<file path="src/rtl/bs5_panel_pkg.sv">
// Shared definitions for the front-panel subordinate: register addresses, reset values, hex font.
package bs5_panel_pkg;

    localparam logic [1:0] ADDR_DISP = 2'd0;
    localparam logic [1:0] ADDR_CTRL = 2'd1;
    localparam logic [1:0] ADDR_LED  = 2'd2;
    localparam logic [1:0] ADDR_SW   = 2'd3;

    localparam logic [15:0] DISP_RST = 16'h0000;
    localparam logic [7:0]  CTRL_RST = 8'hF0;
    localparam logic [15:0] LED_RST  = 16'h0000;
    localparam logic [15:0] SW_RST   = 16'h0000;

    // Active-high segments {g,f,e,d,c,b,a}; the top inverts for the active-low cathodes.
    function automatic logic [6:0] hex_font(input logic [3:0] v);
        logic [6:0] s;
        s = 7'h00;
        case (v)
            4'h0: s = 7'h3F;
            4'h1: s = 7'h06;
            4'h2: s = 7'h5B;
            4'h3: s = 7'h4F;
            4'h4: s = 7'h66;
            4'h5: s = 7'h6D;
            4'h6: s = 7'h7D;
            4'h7: s = 7'h07;
            4'h8: s = 7'h7F;
            4'h9: s = 7'h6F;
            4'hA: s = 7'h77;
            4'hB: s = 7'h7C;
            4'hC: s = 7'h39;
            4'hD: s = 7'h5E;
            4'hE: s = 7'h79;
            4'hF: s = 7'h71;
            default: s = 7'h00;
        endcase
        return s;
    endfunction

endpackage

</file>
<file path="src/rtl/sub_panel_debounce.sv">
// Switch conditioner: 2-flop synchroniser, periodic sampling tick, per-bit two-sample agreement.
// Latency: 2 sync cycles plus 1-2 DEBOUNCE_DIV ticks.
// Backpressure: none; free-running, output always valid.
module sub_panel_debounce #(
    parameter int DEBOUNCE_DIV = 1000000
) (
    input  logic        bus_clock,
    input  logic        reset,
    input  logic [15:0] sw_raw,
    output logic [15:0] sw_clean
);

    localparam int CW = (DEBOUNCE_DIV > 1) ? $clog2(DEBOUNCE_DIV) : 1;

    logic [15:0]   sync_q1;
    logic [15:0]   sync_q2;
    logic [15:0]   sample_q;
    logic [15:0]   stable;
    logic [CW-1:0] tick_cnt;
    logic          tick;

    assign tick   = (tick_cnt == CW'(DEBOUNCE_DIV - 1));
    // A bit is trusted only if this tick's sample matches the previous tick's sample.
    assign stable = ~(sync_q2 ^ sample_q);

    always_ff @(posedge bus_clock) begin
        if (!reset) begin
            sync_q1  <= '0;
            sync_q2  <= '0;
            sample_q <= '0;
            tick_cnt <= '0;
            sw_clean <= bs5_panel_pkg::SW_RST;
        end else begin
            sync_q1  <= sw_raw;
            sync_q2  <= sync_q1;
            tick_cnt <= tick ? '0 : tick_cnt + CW'(1);
            if (tick) begin
                sample_q <= sync_q2;
                sw_clean <= (sync_q2 & stable) | (sw_clean & ~stable);
            end
        end
    end

endmodule

</file>
<file path="src/rtl/sub_bus_rw_panel.sv">
// Front-panel bus subordinate: register file, 4-digit 7-seg scan, LEDs, debounced switches.
// Latency: reads 1 cycle after address; writes land at the edge, panel outputs one edge later.
// Backpressure: none; accepts a read and a write every cycle, no wait states.
module sub_bus_rw_panel
    import bs5_panel_pkg::*;
#(
    parameter int SCAN_DIV     = 100000,
    parameter int DEBOUNCE_DIV = 1000000
) (
    input  logic        bus_clock,
    input  logic        reset,
    input  logic        i_bus_we,
    input  logic [1:0]  i_bus_addr,
    input  logic [15:0] i_bus_data_write,
    output logic [15:0] o_bus_data_read,
    input  logic [15:0] i_sw,
    output logic [15:0] o_led,
    output logic [7:0]  o_seg,
    output logic [3:0]  o_an
);

    localparam int SW_W = (SCAN_DIV > 1) ? $clog2(SCAN_DIV) : 1;

    logic [15:0]   disp_q;
    logic [7:0]    ctrl_q;
    logic [15:0]   led_q;
    logic [15:0]   sw_q;
    logic [SW_W-1:0] slot_cnt;
    logic [1:0]    idx;
    logic          slot_wrap;
    logic [15:0]   rd_mux;
    logic [3:0]    an_nxt;
    logic [7:0]    seg_nxt;
    logic [3:0]    digit_en;
    logic [3:0]    digit_dp;
    logic [3:0]    nibble;

    sub_panel_debounce #(
        .DEBOUNCE_DIV(DEBOUNCE_DIV)
    ) u_debounce (
        .bus_clock(bus_clock),
        .reset    (reset),
        .sw_raw   (i_sw),
        .sw_clean (sw_q)
    );

    assign slot_wrap = (slot_cnt == SW_W'(SCAN_DIV - 1));
    assign digit_dp  = ctrl_q[3:0];
    assign digit_en  = ctrl_q[7:4];
    assign nibble    = disp_q[{idx, 2'b00} +: 4];

    always_comb begin
        rd_mux = 16'h0000;
        case (i_bus_addr)
            ADDR_DISP: rd_mux = disp_q;
            ADDR_CTRL: rd_mux = {8'h00, ctrl_q};
            ADDR_LED:  rd_mux = led_q;
            ADDR_SW:   rd_mux = sw_q;
            default:   rd_mux = 16'h0000;
        endcase
    end

    always_comb begin
        an_nxt  = ~((4'b0001 << idx) & digit_en);
        seg_nxt = 8'hFF;
        if (digit_en[idx]) begin
            seg_nxt = ~{digit_dp[idx], hex_font(nibble)};
        end
    end

    // Register file; the read mux sees pre-write values so same-cycle read returns old data.
    always_ff @(posedge bus_clock) begin
        if (!reset) begin
            disp_q          <= DISP_RST;
            ctrl_q          <= CTRL_RST;
            led_q           <= LED_RST;
            o_bus_data_read <= 16'h0000;
        end else begin
            o_bus_data_read <= rd_mux;
            if (i_bus_we) begin
                case (i_bus_addr)
                    ADDR_DISP: disp_q <= i_bus_data_write;
                    ADDR_CTRL: ctrl_q <= i_bus_data_write[7:0];
                    ADDR_LED:  led_q  <= i_bus_data_write;
                    default:   ;
                endcase
            end
        end
    end

    always_ff @(posedge bus_clock) begin
        if (!reset) begin
            slot_cnt <= '0;
            idx      <= 2'd0;
            o_an     <= 4'hF;
            o_seg    <= 8'hFF;
            o_led    <= 16'h0000;
        end else begin
            slot_cnt <= slot_wrap ? '0 : slot_cnt + SW_W'(1);
            if (slot_wrap) begin
                idx <= idx + 2'd1;
            end
            o_an  <= an_nxt;
            o_seg <= seg_nxt;
            o_led <= led_q;
        end
    end

endmodule

</file>
<file path="config.mk">
export PLATFORM = ihp-sg13g2
export DESIGN_NAME = sub_bus_rw_panel
export DESIGN_NICKNAME = d
export VERILOG_FILES = /design/src/rtl/bs5_panel_pkg.sv /design/src/rtl/sub_panel_debounce.sv /design/src/rtl/sub_bus_rw_panel.sv
export SDC_FILE = /design/constraint.sdc
export NUM_CORES = 1
export LEC_CHECK = 0
export BUFFER_PORTS_ARGS = -buffer_cell sg13g2_buf_1
export CAP_MARGIN = 20
export CORE_MARGIN = 18
export CORE_UTILIZATION = 35
export CTS_BUF_LIST = sg13g2_buf_8
export DETAILED_ROUTE_END_ITERATION = 8
export PLACE_DENSITY_LB_ADDON = 0.15
export SLEW_MARGIN = 5
export SYNTH_ARGS = -nofsm -noshare
export SYNTH_HDL_FRONTEND = slang
export SYNTH_SLANG_ARGS = --single-unit
</file>
<file path="constraint.sdc">
create_clock -name bus_clock -period 1.59 [get_ports bus_clock]
set_clock_uncertainty 0.05 [all_clocks]
set_input_delay 0.2385 -clock bus_clock [delete_from_list [all_inputs] [get_ports bus_clock]]
set_output_delay 0.2385 -clock bus_clock [all_outputs]
set_load 0.02 [all_outputs]
</file>
Word-level counts from Yosys, hierarchy flattened
Memory sizes are Yosys's and may differ from the RTL's.
Index checks and enable logic that the tools add are counted.
Widths: inputs -> output; s select.
- add/sub/neg operators: 3
- order comparisons: 1
- equal/unequal tests: 5
- shifts and indexed selects: 2
- multiplexer cells: 6
- bitwise operators: 10
- reductions and logical operators: 7
- operators by type and width (kind ; count):
    $pmux 16 s4 ; 1
    $and 16x16->16 ; 2
    $not 16->16 ; 2
    $add 20x1->20 const B ; 1
    $eq 20x20->1 const B ; 1
    $add 17x1->17 const B ; 1
    $eq 17x17->1 const B ; 1
    $or 16x16->16 ; 1
    $shiftx 16x5->4 ; 1
    $xor 16x16->16 ; 1
    $not 8->8 ; 1
    $reduce_and 2->1 ; 4
    $mux 7 ; 1
    $and 4x4->4 ; 1
    $bmux 1 s2 ; 2
    $eq 2x2->1 const B ; 2
    $not 4->4 ; 1
    $reduce_or 2->1 ; 2
    $shl 1x2->4 const A ; 1
    $lt 2x3->1 const B ; 1
    $add 2x1->2 const B ; 1
    $eq 2x1->1 const B ; 1
    $logic_not 2->1 ; 1
    $mux 1 ; 2
    $not 1->1 ; 1
- flip-flop bits (word level): 187
- ROM bits: 112
- output and inout bits: 44
- word-level logic and storage cells: 49
- memories: 1
- memories (memory ; words ; width ; read ports ; clocked after Yosys merged registers in ; write ports ; line ; source):
    (no name shown) ; 16 ; 7 ; 1 ; 0 ; 0 ; bs5_panel_pkg.sv:18 ; case (v)

Logic depth before layout (Yosys ltp)
Gate-level depths: netlist (run 1).
- depth in word-level cells: 5
- depth in mapped cells: 9

Modules after synthesis
A second synthesis (run 1) with hierarchy kept.
- cells, all modules: 739
- area, all modules: 15382.5 um^2
- modules (own cells, without submodules) (module ; instances ; cells an instance ; area each (um^2) ; seq. area each (um^2)):
    sub_bus_rw_panel ; 1 ; 415 ; 8767.2 ; 5045.8
    sub_panel_debounce ; 1 ; 324 ; 6615.3 ; 4115.1

Least setup slack after synthesis (run 1)
Ideal clock, no wire load.
- path type: register to register
- start: reg u_debounce.tick_cnt[1]
- end: reg u_debounce.sample_q[10]
- setup time: 0.117 ns
- arrival time: 1.104 ns
- data required time: 1.423 ns
- slack: 0.319 ns
- cell stages (with the launch flop): 9
- path buffers: 3
- path through: dfrbpq_1 > nand4_1 > buf_4 > nor3_2 > and4_1 > buf_8 > buf_16 > mux2_1 > and2_1
- cells in the longest elaborated chain, start to end: 1
- ends and longest elaborated chain (item ; line ; source):
    start, declared ; sub_panel_debounce.sv:19 ; logic [CW-1:0] tick_cnt;
    start signal, assigned ; sub_panel_debounce.sv:36 ; tick_cnt <= tick ? '0 : tick_cnt + CW'(1);
    $eq 20x20->1 ; sub_panel_debounce.sv:22 ; assign tick = (tick_cnt == CW'(DEBOUNCE_DIV - 1));
    end signal, assigned ; sub_panel_debounce.sv:38 ; sample_q <= sync_q2;
    end, declared ; sub_panel_debounce.sv:17 ; logic [15:0] sample_q;
Every way passes these cells.
A chain may end at the register's enable or synchronous reset.

Final worst setup path (run 1)
- start: reg u_debounce.tick_cnt[6]
- end: reg u_debounce.sample_q[15]
The elaborated chain is that of the path after synthesis.

==> results of run 1 <==
[kinds of logic (layout without fill, tap and decap cells)]
kind of cell    after synthesis  after routing
simple gates                331            331
mux                          75             75
compound gates               28             28
xor+xnor                     38             38
buf+inv                      63            212
other cells                   1            187
flops                       187            187
[through the flow]
step                      total power [W]  instance area (um2)  instances  hold WS [ns]  setup WS, ns
after floorplan                   0.00682                16700        909         0.199         0.319
after global placement            0.00694                17200       1003         0.203         0.154
after detailed placement          0.00694                17200       1003         0.204         0.133
after CTS                          0.0106                18400       1057       0.00464         0.120
after global routing               0.0108                18400       1058      0.000649      0.000880
final                              0.0105                18400       1058        0.0348         0.138
[worst paths after layout]
kind | to | slack [ns]
min | u_debounce.sync_q1[2] | 0.03
max reg2reg | u_debounce.sample_q[15] | 0.14
max | u_debounce.sample_q[15] | 0.14
min reg2reg | u_debounce.sync_q2[11] | 0.21
[area by class of cell]
class	count	share of cell area
Inverter	10	0.00295
Multi-Input combinational cell	472	0.298
Sequential cell	187	0.497
Tie cell	187	0.0736
Clock buffer	49	0.0627
Clock inverter	5	0.00148
Timing Repair Buffer	148	0.0637
[cell usage after synthesis, drive strengths merged, types with 2 or more instances]
library cell  number  share of area
nor2b             20          0.012
a22oi             10         0.0071
o21ai              9         0.0053
xor2              21          0.020
dfrbpq           187           0.60
nor3               5         0.0039
mux2              61          0.072
buf               52          0.042
mux4              14          0.035
xnor2             17          0.016
nand2             19         0.0090
nand2b             2         0.0012
and4               3         0.0029
inv               10         0.0035
nand3             62          0.037
nand4             44          0.031
nor4               5         0.0050
and2             120          0.071
a21oi              8         0.0047
nor2              49          0.023
[cell usage in the layout (no fill, tap or decap), types with 20 or more instances in the layout]
master	Yosys	layout
xor2_1	21	21
nand3_1	62	62
mux2_1	59	59
and2_1	120	120
nor2_1	49	49
nor2b_1	20	20
buf_1	26	135
tiehi	1	187
dfrbpq_1	187	187
nand4_1	44	44
buf_8	7	53
[per-layer routing]
metal | vias to the layer above | wire, um
Metal1 | 3149 | -
Metal2 | 2246 | 13100
Metal3 | 26 | 11100
Metal4 | 0 | 88
Metal5 | - | 0
[report_power, final]
group,switching (W),internal (W)
combinational,0.000217,0.000166
sequential,0.0000417,0.00646
clock,0.00131,0.00227
total,0.00157,0.00890
==> metrics.md, run 1 <==
| Metric | Value |
|---|---|
| Period utilization | `0.913` |
| Most flops, register | `u_debounce.tick_cnt` |
| RR Startpoint | `u_debounce.tick_cnt[6]` |
| Multiplexer area fraction after synthesis | `0.107` |
| WP depth | `6` |
| Biggest regs | `u_debounce.tick_cnt x20, slot_cnt x17` |
| FILL cells | `around 2.6k` |
| Hold Fails Final Rpt | `0` |
| CP cell instances | `nor4_1, and2_1, and4_1, buf_4, mux2_2, and2_1` |
| Die W | `around 250 um` |
| WHS Path Cells | `2` |
| Metal3 GRT Util | `0.0924` |
| PortBufs | `80` |
| Vias after detailed routing | `between 5k and 6k` |
| First-pass GRT wire length | `a little under 40000 um` |
| GRT Util Overall | `0.0557` |
| Pre-antenna DRT Iters | `4` |
| Clk root buf | `buf_8` |
| Critical Path RT | `~1.7 ns` |
| Gpl congestion | `roughly 0.48` |
| Unrepaired setup endpoints after global routing | `false` |
| Die Span Y | `around 250 um` |
| Reg area | `9160 um2` |
| Largest net degree at the start of global routing | `17` |
| Clk buf depth | `3` |
| Failing checks | `fanout limit` |
| Drt wl/cell | `approximately 23 um` |
| Share of post-route cells with drive strength above 1 | `0.0643` |
| CP most frequent cell | `and2_1` |
| Post_cts resized | `0` |
| Worst VDD drop | `around 6.3 mV` |
| CP max stage delay | `0.32 ns` |
| Max-fanout violation count | `1` |
| Post-layout utilization of the core | `0.424` |
| Syn Std Cell Area | `about 15000 um2` |
| Post-layout nets | `around 1.1k` |
| Max transition margin | `0.875` |
| Area occupied by multi-input gates | `between 5000 and 6000 um2` |
| CP Buf/Inv Count | `1` |
| Max-cap violation count | `0` |
| Main synth FF type | `dfrbpq_1` |
| Total congestion overflow | `0` |
| Tap cell count | `0` |
| Critical path peak fanout | `8` |
| Hold Crit Start | `i_sw[2]` |
| Largest family of logic cells by synthesized area | `simple AND/OR/NAND/NOR gates` |
| Post-DR vias/cell | `5.12` |
| Cell family with most CP delay | `simple AND/OR/NAND/NOR gates` |
| Final ANT Viol Nets | `0` |
| Worst Tran Pin Value | `0.313 ns` |
| PD cells | `around 570 nW/um2` |
| Xor/xnor share of the synthesized area | `0.0359` |
| CTS tree | `built` |
| Largest register FFs | `20` |
| Tmin final | `roughly 1.5 ns` |
| Leak pwr | `between 1500 and 2000 nW` |
| CTS sink count | `187` |
| I/O pin total | `81` |
| Outcome | `finished with violations` |
| Yosys cell types | `33` |
| Max-slew violation count | `0` |
| Area share of and/or/nand/nor cells after synthesis | `0.197` |
| Area Growth Syn to Fin | `19.8%` |
| Worst-skew pair later-pin latency | `between 0.3 and 0.4 ns` |
| Busiest metal layer after global routing | `Metal2` |
| Syn Area/Cell | `around 21 um2` |
| Initial antenna violation count | `0` |
| Compound-Gate Fraction of Synth Area | `0.0180` |
| DP Wirelength | `~19000 um` |
| Seq/Total Area, Yosys | `0.596` |
| Setup_tns | `0 ns` |
| CTS buffer count | `roughly 50` |
| Clk pin slew, worst setup/hold paths | `around 0.03 ns` |
| Starting density of the core | `0.353` |
| Core area | `between 40000 and 50000 um2` |
| WP data arrival | `1.59 ns` |
| DRC Markers | `0` |
| Crit-path slowest cell | `and4_1` |
| FP Rows | `55` |
| Hold buffers post-CTS | `0` |
| Vias in the first global route | `5827` |
| Fmax achieved | `around 0.7 GHz` |
| Critical path class | `reg2reg` |
| Synth Instances | `between 700 and 800` |
| Yosys reg bits | `about 190` |
| Metal4 Use GR | `0` |
| Iteration-0 DRC Markers | `about 150` |
| Routed Wire Length | `between 20000 and 25000 um` |
| Critical Path Start Type | `flip-flop` |
| Final setup violation count | `0` |
| Antenna cell count | `0` |
| CP endpoint kind | `flip-flop` |
| Worst setup startpoint | `u_debounce.tick_cnt[6]` |
| Die ar. | `60300 um2` |
| Metal2 global-route usage | `0.135` |
| Yosys Warn Count | `1` |
| Post-CTS setup buffer count | `0` |
| H-tree depth | `5` |
| Hold Crit Class | `in2reg` |
| R2R cell count | `6` |
Note: power is estimated with default switching activity, not from simulation.
==> run 2, diff against run 1 <==
Settings changed: MAX_ROUTING_LAYER set to Metal4, PLACE_DENSITY set to 0.64, PLACE_DENSITY_LB_ADDON 0.15 to not set.
==> metrics.md, run 2 (synthesis results as in run 1) <==
| Metric | Value |
|---|---|
| WHS Path Cells | `2` |
| RR Startpoint | `u_debounce.tick_cnt[0]` |
| CTS buffer count | `around 50` |
| Clk pin slew, worst setup/hold paths | `~0.030 ns` |
| Unrepaired setup endpoints after global routing | `false` |
| Tap cell count | `0` |
| Routed wl Metal4 | `between 300 and 400 um` |
| Crit-path slowest cell | `and4_1` |
| Starting density of the core | `0.353` |
| Largest net degree at the start of global routing | `17` |
| Metal3 Wirelength | `about 10000 um` |
| Area Growth Syn to Fin | `20.2%` |
| Failing checks | `fanout limit` |
| I/O pin total | `just over 80` |
| CP endpoint kind | `flip-flop` |
| Fmax achieved | `between 0.6 and 0.7 GHz` |
| Post-DR vias/cell | `between 5 and 6` |
| Die W | `roughly 250 um` |
| CTS sink count | `about 190` |
| Tmin final | `1.46 ns` |
| PD cells | `around 570 nW/um2` |
| Worst-skew pair later-pin latency | `roughly 0.31 ns` |
| Clk buf depth | `3` |
| Biggest regs | `u_debounce.tick_cnt x20, slot_cnt x17` |
| Initial antenna violation count | `0` |
| Die ar. | `around 60000 um2` |
| Iteration-0 DRC Markers | `200` |
| Routed Wire Length | `23300 um` |
| Max-cap violation count | `0` |
| WP data arrival | `roughly 1.6 ns` |
| Antenna cell count | `0` |
| Most flops, register | `u_debounce.tick_cnt` |
| Gpl congestion | `just under 0.6` |
| Outcome | `finished with violations` |
| Hold Fails Final Rpt | `0` |
| Final setup violation count | `0` |
| Critical path peak fanout | `8` |
| GRT Util Overall | `0.0727` |
| Final ANT Viol Nets | `0` |
| Vias after detailed routing | `between 5k and 6k` |
| Share of post-route cells with drive strength above 1 | `0.0649` |
| Period utilization | `0.916` |
| CTS tree | `built` |
| Die Span Y | `between 200 and 250 um` |
| Vias in the first global route | `between 5k and 6k` |
| Leak pwr | `around 1700 nW` |
| Max transition margin | `0.857` |
| Largest register FFs | `20` |
| Drt wl/cell | `21.9 um` |
| Critical Path RT | `1.73 ns` |
| Flop2flop setup slack | `approximately 0.13 ns` |
| Core area | `approximately 44000 um2` |
| Max-fanout violation count | `1` |
| Worst VDD drop | `between 4 and 5 mV` |
| H-tree depth | `5` |
| Metal2 wire length | `around 13000 um` |
| Total congestion overflow | `0` |
| Max-slew violation count | `0` |
| Clk root buf | `buf_8` |
| Fin area | `~18000 um2` |
| Worst Tran Pin Value | `~0.36 ns` |
| Post-Place Cell Area | `17200 um2` |
| End of the worst register-to-register path | `u_debounce.sample_q[0]` |
| Post-CTS setup buffer count | `0` |
| Setup_tns | `0 ns` |
| Pre-antenna DRT Iters | `4` |
| DP Wirelength | `approximately 18000 um` |
| Hold Path End | `u_debounce.sync_q1[5]` |
| Most frequent cells in the layout | `187 x dfrbpq_1, 187 x tiehi, 136 x buf_1, 120 x and2_1, 62 x nand3_1` |
| FP Rows | `between 50 and 60` |
| Critical path class | `reg2reg` |
| CP max stage delay | `between 0.2 and 0.3 ns` |
| Post-layout nets | `1097` |
| Hold Crit Start | `i_sw[5]` |
| Hold Crit Class | `in2reg` |
| PortBufs | `80` |
| R2R cell count | `6` |
| First-pass GRT wire length | `~38000 um` |
| CP cell instances | `nand4_1, nor3_2, and4_1, buf_1, mux2_2, and2_1` |
| Critical Path Start Type | `flip-flop` |
| FILL cells | `2608` |
| DRC Markers | `0` |
[run 2: changes by cell type in the layout (fill, tap and decap cells not counted)]
| cell | delta |
|---|---|
| buf_4 | -1 |
| dlygate4sd3_1 | +3 |
| buf_2 | +2 |
| buf_1 | +1 |
[run 2: power by group]
| part | switching (W) | internal (W) | total, W |
|---|---|---|---|
| combinational | 0.000213 | 0.000169 | 0.000382 |
| clock | 0.00129 | 0.00226 | 0.00356 |
| sequential | 0.0000436 | 0.00647 | 0.00651 |
[run 2: worst max-delay path, delay by kind of cell, from the launching register on]
kind          cells  cell delay (ns)
buf+inv           1             0.22
flops             1             0.22
mux               1             0.22
simple gates      4             0.63
[run 2: stage by stage]
step                instances  worst slack (ns)  utilization  hold WS (ns)  power, W
floorplan                 909             0.319            -         0.199   0.00682
global placement         1005             0.147        0.396         0.203   0.00693
detailed placement       1005             0.129        0.396         0.201   0.00694
CTS                      1059             0.103        0.423       0.00190    0.0105
global route             1063            0.0332        0.425       0.00259    0.0108
finish                   1063             0.133        0.425        0.0358    0.0104
[run 2: worst max-delay path by stage]
| stage | endpoint | startpoint | cells past startpoint | slack, ns |
|---|---|---|---|---|
| 2_1_floorplan | u_debounce.sample_q[10] | u_debounce.tick_cnt[1] | 8 | 0.32 |
| 3_3_place_gp | u_debounce.sample_q[0] | u_debounce.tick_cnt[0] | 6 | 0.15 |
| 3_5_place_dp | u_debounce.sample_q[0] | u_debounce.tick_cnt[1] | 6 | 0.13 |
| 4_1_cts | u_debounce.sample_q[0] | u_debounce.tick_cnt[1] | 6 | 0.10 |
| 5_1_grt | u_debounce.sample_q[0] | u_debounce.tick_cnt[1] | 6 | 0.03 |
| 6_report | u_debounce.sample_q[0] | u_debounce.tick_cnt[0] | 6 | 0.13 |
[run 2: what timing repair did]
action,4_1_cts,5_1_grt
hold buffers,0,4
setup endpoints to repair,0,1
endpoints found under the hold margin,0,4
resized for setup,0,1
[run 2: per-layer routing]
| layer | up-vias | part of all wire | global-route usage |
|---|---|---|---|
| Metal1 | 3141 | - | - |
| Metal2 | 2283 | 0.55 | 0.131 |
| Metal3 | 70 | 0.44 | 0.0839 |
| Metal4 | 0 | 0.016 | 0 |
| Metal5 | - | 0 | - |
[run 2: final cells by class]
type,count,area [um2],area share
Clock buffer,49,1160,0.0625
Clock inverter,5,27.2,0.00147
Inverter,10,54.4,0.00294
Multi-Input combinational cell,472,5500,0.297
Sequential cell,187,9160,0.495
Tie cell,187,1360,0.0734
Timing Repair Buffer,153,1230,0.0667
==> run 3, diff against run 2 <==
--- a/config.mk
+++ b/config.mk
@@ -6,6 +6,6 @@
 export NUM_CORES = 1
 export LEC_CHECK = 0
+export ABC_AREA = 1
 export BUFFER_PORTS_ARGS = -buffer_cell sg13g2_buf_1
-export CAP_MARGIN = 20
 export CORE_MARGIN = 18
 export CORE_UTILIZATION = 35
--- a/constraint.sdc
+++ b/constraint.sdc
@@ -3,3 +3,3 @@
 set_input_delay 0.2385 -clock bus_clock [delete_from_list [all_inputs] [get_ports bus_clock]]
 set_output_delay 0.2385 -clock bus_clock [all_outputs]
-set_load 0.02 [all_outputs]
+set_load 0.005 [all_outputs]
==> metrics.md, run 3 <==
| Metric | Value |
|---|---|
| GRT Util Overall | `0.0804` |
| PD cells | `between 500 and 600 nW/um2` |
| Crit-path slowest cell | `dfrbpq_1` |
| DRC Markers | `0` |
| Most frequent cells in the layout | `187 x tiehi, 184 x dfrbpq_1, 153 x buf_1, 151 x inv_1, 103 x nand2_1` |
| Hold Slack | `0.0334 ns` |
| Busiest metal layer after global routing | `Metal2` |
| Most flops, register | `u_debounce.tick_cnt` |
| Metal2 wire length | `about 13000 um` |
| Initial antenna violation count | `0` |
| RR Startpoint | `slot_cnt[1]` |
| Commonest non-fill, non-tap cell in the layout | `tiehi` |
| Pre-antenna DRT Iters | `4` |
| Biggest regs | `u_debounce.tick_cnt x20, slot_cnt x17` |
| Synth top area cells | `dfrbpq_1 64%, o21ai_1 6.0%, a21oi_1 5.9%` |
| Top-count cell post-synth | `dfrbpq_1` |
| FP Rows | `53` |
| WP depth | `14` |
| Main synth FF type | `dfrbpq_1` |
| Starting density of the core | `0.355` |
| Clk root buf | `buf_8` |
| Die Span Y | `~240 um` |
| Critical path peak fanout | `3` |
| Post-DR vias/cell | `about 5.0` |
| Yosys Warn Count | `1` |
| Worst Tran Pin Value | `between 0.2 and 0.3 ns` |
| Clk buf depth | `3` |
| CTS buffer count | `between 40 and 50` |
| Routed Wire Length | `between 20000 and 25000 um` |
| WHS Path Cells | `3` |
| Critical path class | `reg2reg` |
| Period utilization | `0.947` |
| CP endpoint kind | `flip-flop` |
| Metal3 GRT Util | `0.0881` |
| I/O pin total | `just over 80` |
| CTS sink count | `187` |
| Syn Area/Cell | `~17 um2` |
| Die ar. | `56900 um2` |
| Tap cell count | `0` |
| Routed wl Metal4 | `roughly 900 um` |
| Post-layout utilization of the core | `0.447` |
| Hold Fails Final Rpt | `0` |
| Total Power | `around 0.010 W` |
| Cell family with most CP delay | `simple AND/OR/NAND/NOR gates` |
| Fin area | `between 15000 and 20000 um2` |
| Tmin final | `approximately 1.5 ns` |
| Total congestion overflow | `0` |
| Post-layout nets | `1256` |
| Vias after detailed routing | `around 6k` |
| Yosys reg bits | `between 150 and 200` |
| Clk pin slew, worst setup/hold paths | `0.03 ns` |
| Drt wl/cell | `20.0 um` |
| Fmax achieved | `about 0.66 GHz` |
| Post-Place Cell Area | `around 17000 um2` |
| Largest register FFs | `20` |
| Yosys top cell area share | `0.637` |
| Final ANT Viol Nets | `0` |
| Metal2 global-route usage | `0.148` |
| Leak pwr | `~1500 nW` |
| CP max stage delay | `0.19 ns` |
| Unrepaired setup endpoints after global routing | `true` |
| Worst VDD drop | `approximately 18 mV` |
| Area Growth Syn to Fin | `25.8%` |
| Synth Instances | `845` |
| DP Wirelength | `18800 um` |
| Hold Crit Class | `in2reg` |
| Synth area leader | `dfrbpq_1` |
| Final setup violation count | `0` |
| Metal4 Use GR | `0.00311` |
| Yosys cell types | `24` |
| CP cell instances | `nand2_2, nor2b_2, nand2_2, nor2b_2, nand2_2, nor2b_2, nand2_2, nor2b_2, nand2_2, nor4_2, nand2_2, nor3_2, nor2_1, nor3_1` |
| Gpl congestion | `~0.60` |
| Share of post-route cells with drive strength above 1 | `0.0687` |
| PortBufs | `80` |
| CTS tree | `built` |
| Metal3 Wirelength | `between 10000 and 15000 um` |
| FILL cells | `2466` |
| Max-slew violation count | `0` |
| H-tree depth | `5` |
| Seq/Total Area, Yosys | `0.637` |
| Outcome | `finished with violations` |
| Iteration-0 DRC Markers | `roughly 240` |
| Failing checks | `fanout limit` |
| Die W | `239 um` |
| CP most frequent cell | `nand2_2` |
| Hold Crit Start | `i_sw[3]` |
| First-pass GRT wire length | `39100 um` |
| WP data arrival | `between 1.5 and 2 ns` |
| Critical Path Start Type | `flip-flop` |
| Max-fanout violation count | `1` |
| Antenna cell count | `0` |
| CP Buf/Inv Count | `0` |
| R2R cell count | `14` |
| Vias in the first global route | `6229` |
| Worst setup startpoint | `slot_cnt[1]` |
| Max transition margin | `0.885` |
| Post-synth top cells | `187 x dfrbpq_1, 148 x inv_1, 107 x nand2_1` |
| Worst-skew pair later-pin latency | `about 0.30 ns` |
| Critical Path RT | `around 1.7 ns` |
| Syn Std Cell Area | `14400 um2` |
| Max-cap violation count | `0` |
| Core area | `around 40000 um2` |
| Largest net degree at the start of global routing | `17` |
==> run 3: cell count changes in the layout (fill, tap and decap cells not counted), moves of 52 or more <==
| cell | before | now |
|---|---|---|
| a21oi_1 | 8 | 94 |
| and2_1 | 120 | 6 |
| inv_1 | 15 | 151 |
| mux2_1 | 59 | 0 |
| nand2_1 | 19 | 103 |
| nand3_1 | 62 | 10 |
| o21ai_1 | 9 | 95 |
==> run 3: what timing repair did <==
action	in CTS	in global routing
setup buffers	0	8
endpoints found under the hold margin	11	2
hold buffers	11	2
resized for setup	0	17
endpoints found under the setup margin	0	52
==> run 3: kinds of logic (layout without fill, tap and decap cells) <==
logic type | Yosys count | in the layout | synth area share
other | 1 | 187 | 0.000505
AO/OA/AOI/OAI | 223 | 223 | 0.145
AND/OR/NAND/NOR | 247 | 247 | 0.140
XOR/XNOR | 1 | 1 | 0.00101
buffers and inverters | 186 | 377 | 0.0752
flip-flops | 187 | 187 | 0.637
==> run 3: worst min-delay path, stage by stage <==
cell,delay [ns]
buf_1,0.05
nand2_1,0.03
inv_1,0.03
==> run 3: area by class of cell <==
class                   count  area, um2  share of cell area
repair buffers            175       1420              0.0783
flip-flops and latches    187       9170               0.507
multi-input cells         471       4150               0.229
inverters                 148        809              0.0448
clock buffers              49       1160              0.0639
tie cells                 187       1360              0.0751
clock inverters             5       27.2             0.00151
==> run 3: power breakdown <==
part	switching, W	total, W	internal, W
clock	0.00130	0.00356	0.00226
sequential	0.0000483	0.00655	0.00650
combinational	0.000230	0.000349	0.000119
total	0.00158	0.0105	0.00888
==> run 3: path summary, 6_finish.rpt <==
| path | slack [ns] | endpoint |
|---|---|---|
| setup / recovery | 0.08 | slot_cnt[16] |
| hold / removal | 0.03 | u_debounce.sync_q1[3] |
| setup reg to reg | 0.08 | slot_cnt[16] |
| hold reg to reg | 0.20 | u_debounce.sync_q2[5] |
==> run 3: per-layer routing <==
| metal | part of all wire | up-vias |
|---|---|---|
| Metal5 | 0 | - |
| Metal1 | - | 3449 |
| Metal2 | 0.55 | 2565 |
| Metal3 | 0.41 | 110 |
| Metal4 | 0.037 | 0 |
==> run 3: through the flow <==
stage,setup slack [ns],setup TNS (ns),cells
global placement,0.0848,0,1148
detailed placement,0.0480,0,1148
CTS,0.0403,0,1213
floorplan,0.00182,0,1031
global route,-0.0710,-0.180,1222
finish,0.0843,0,1222
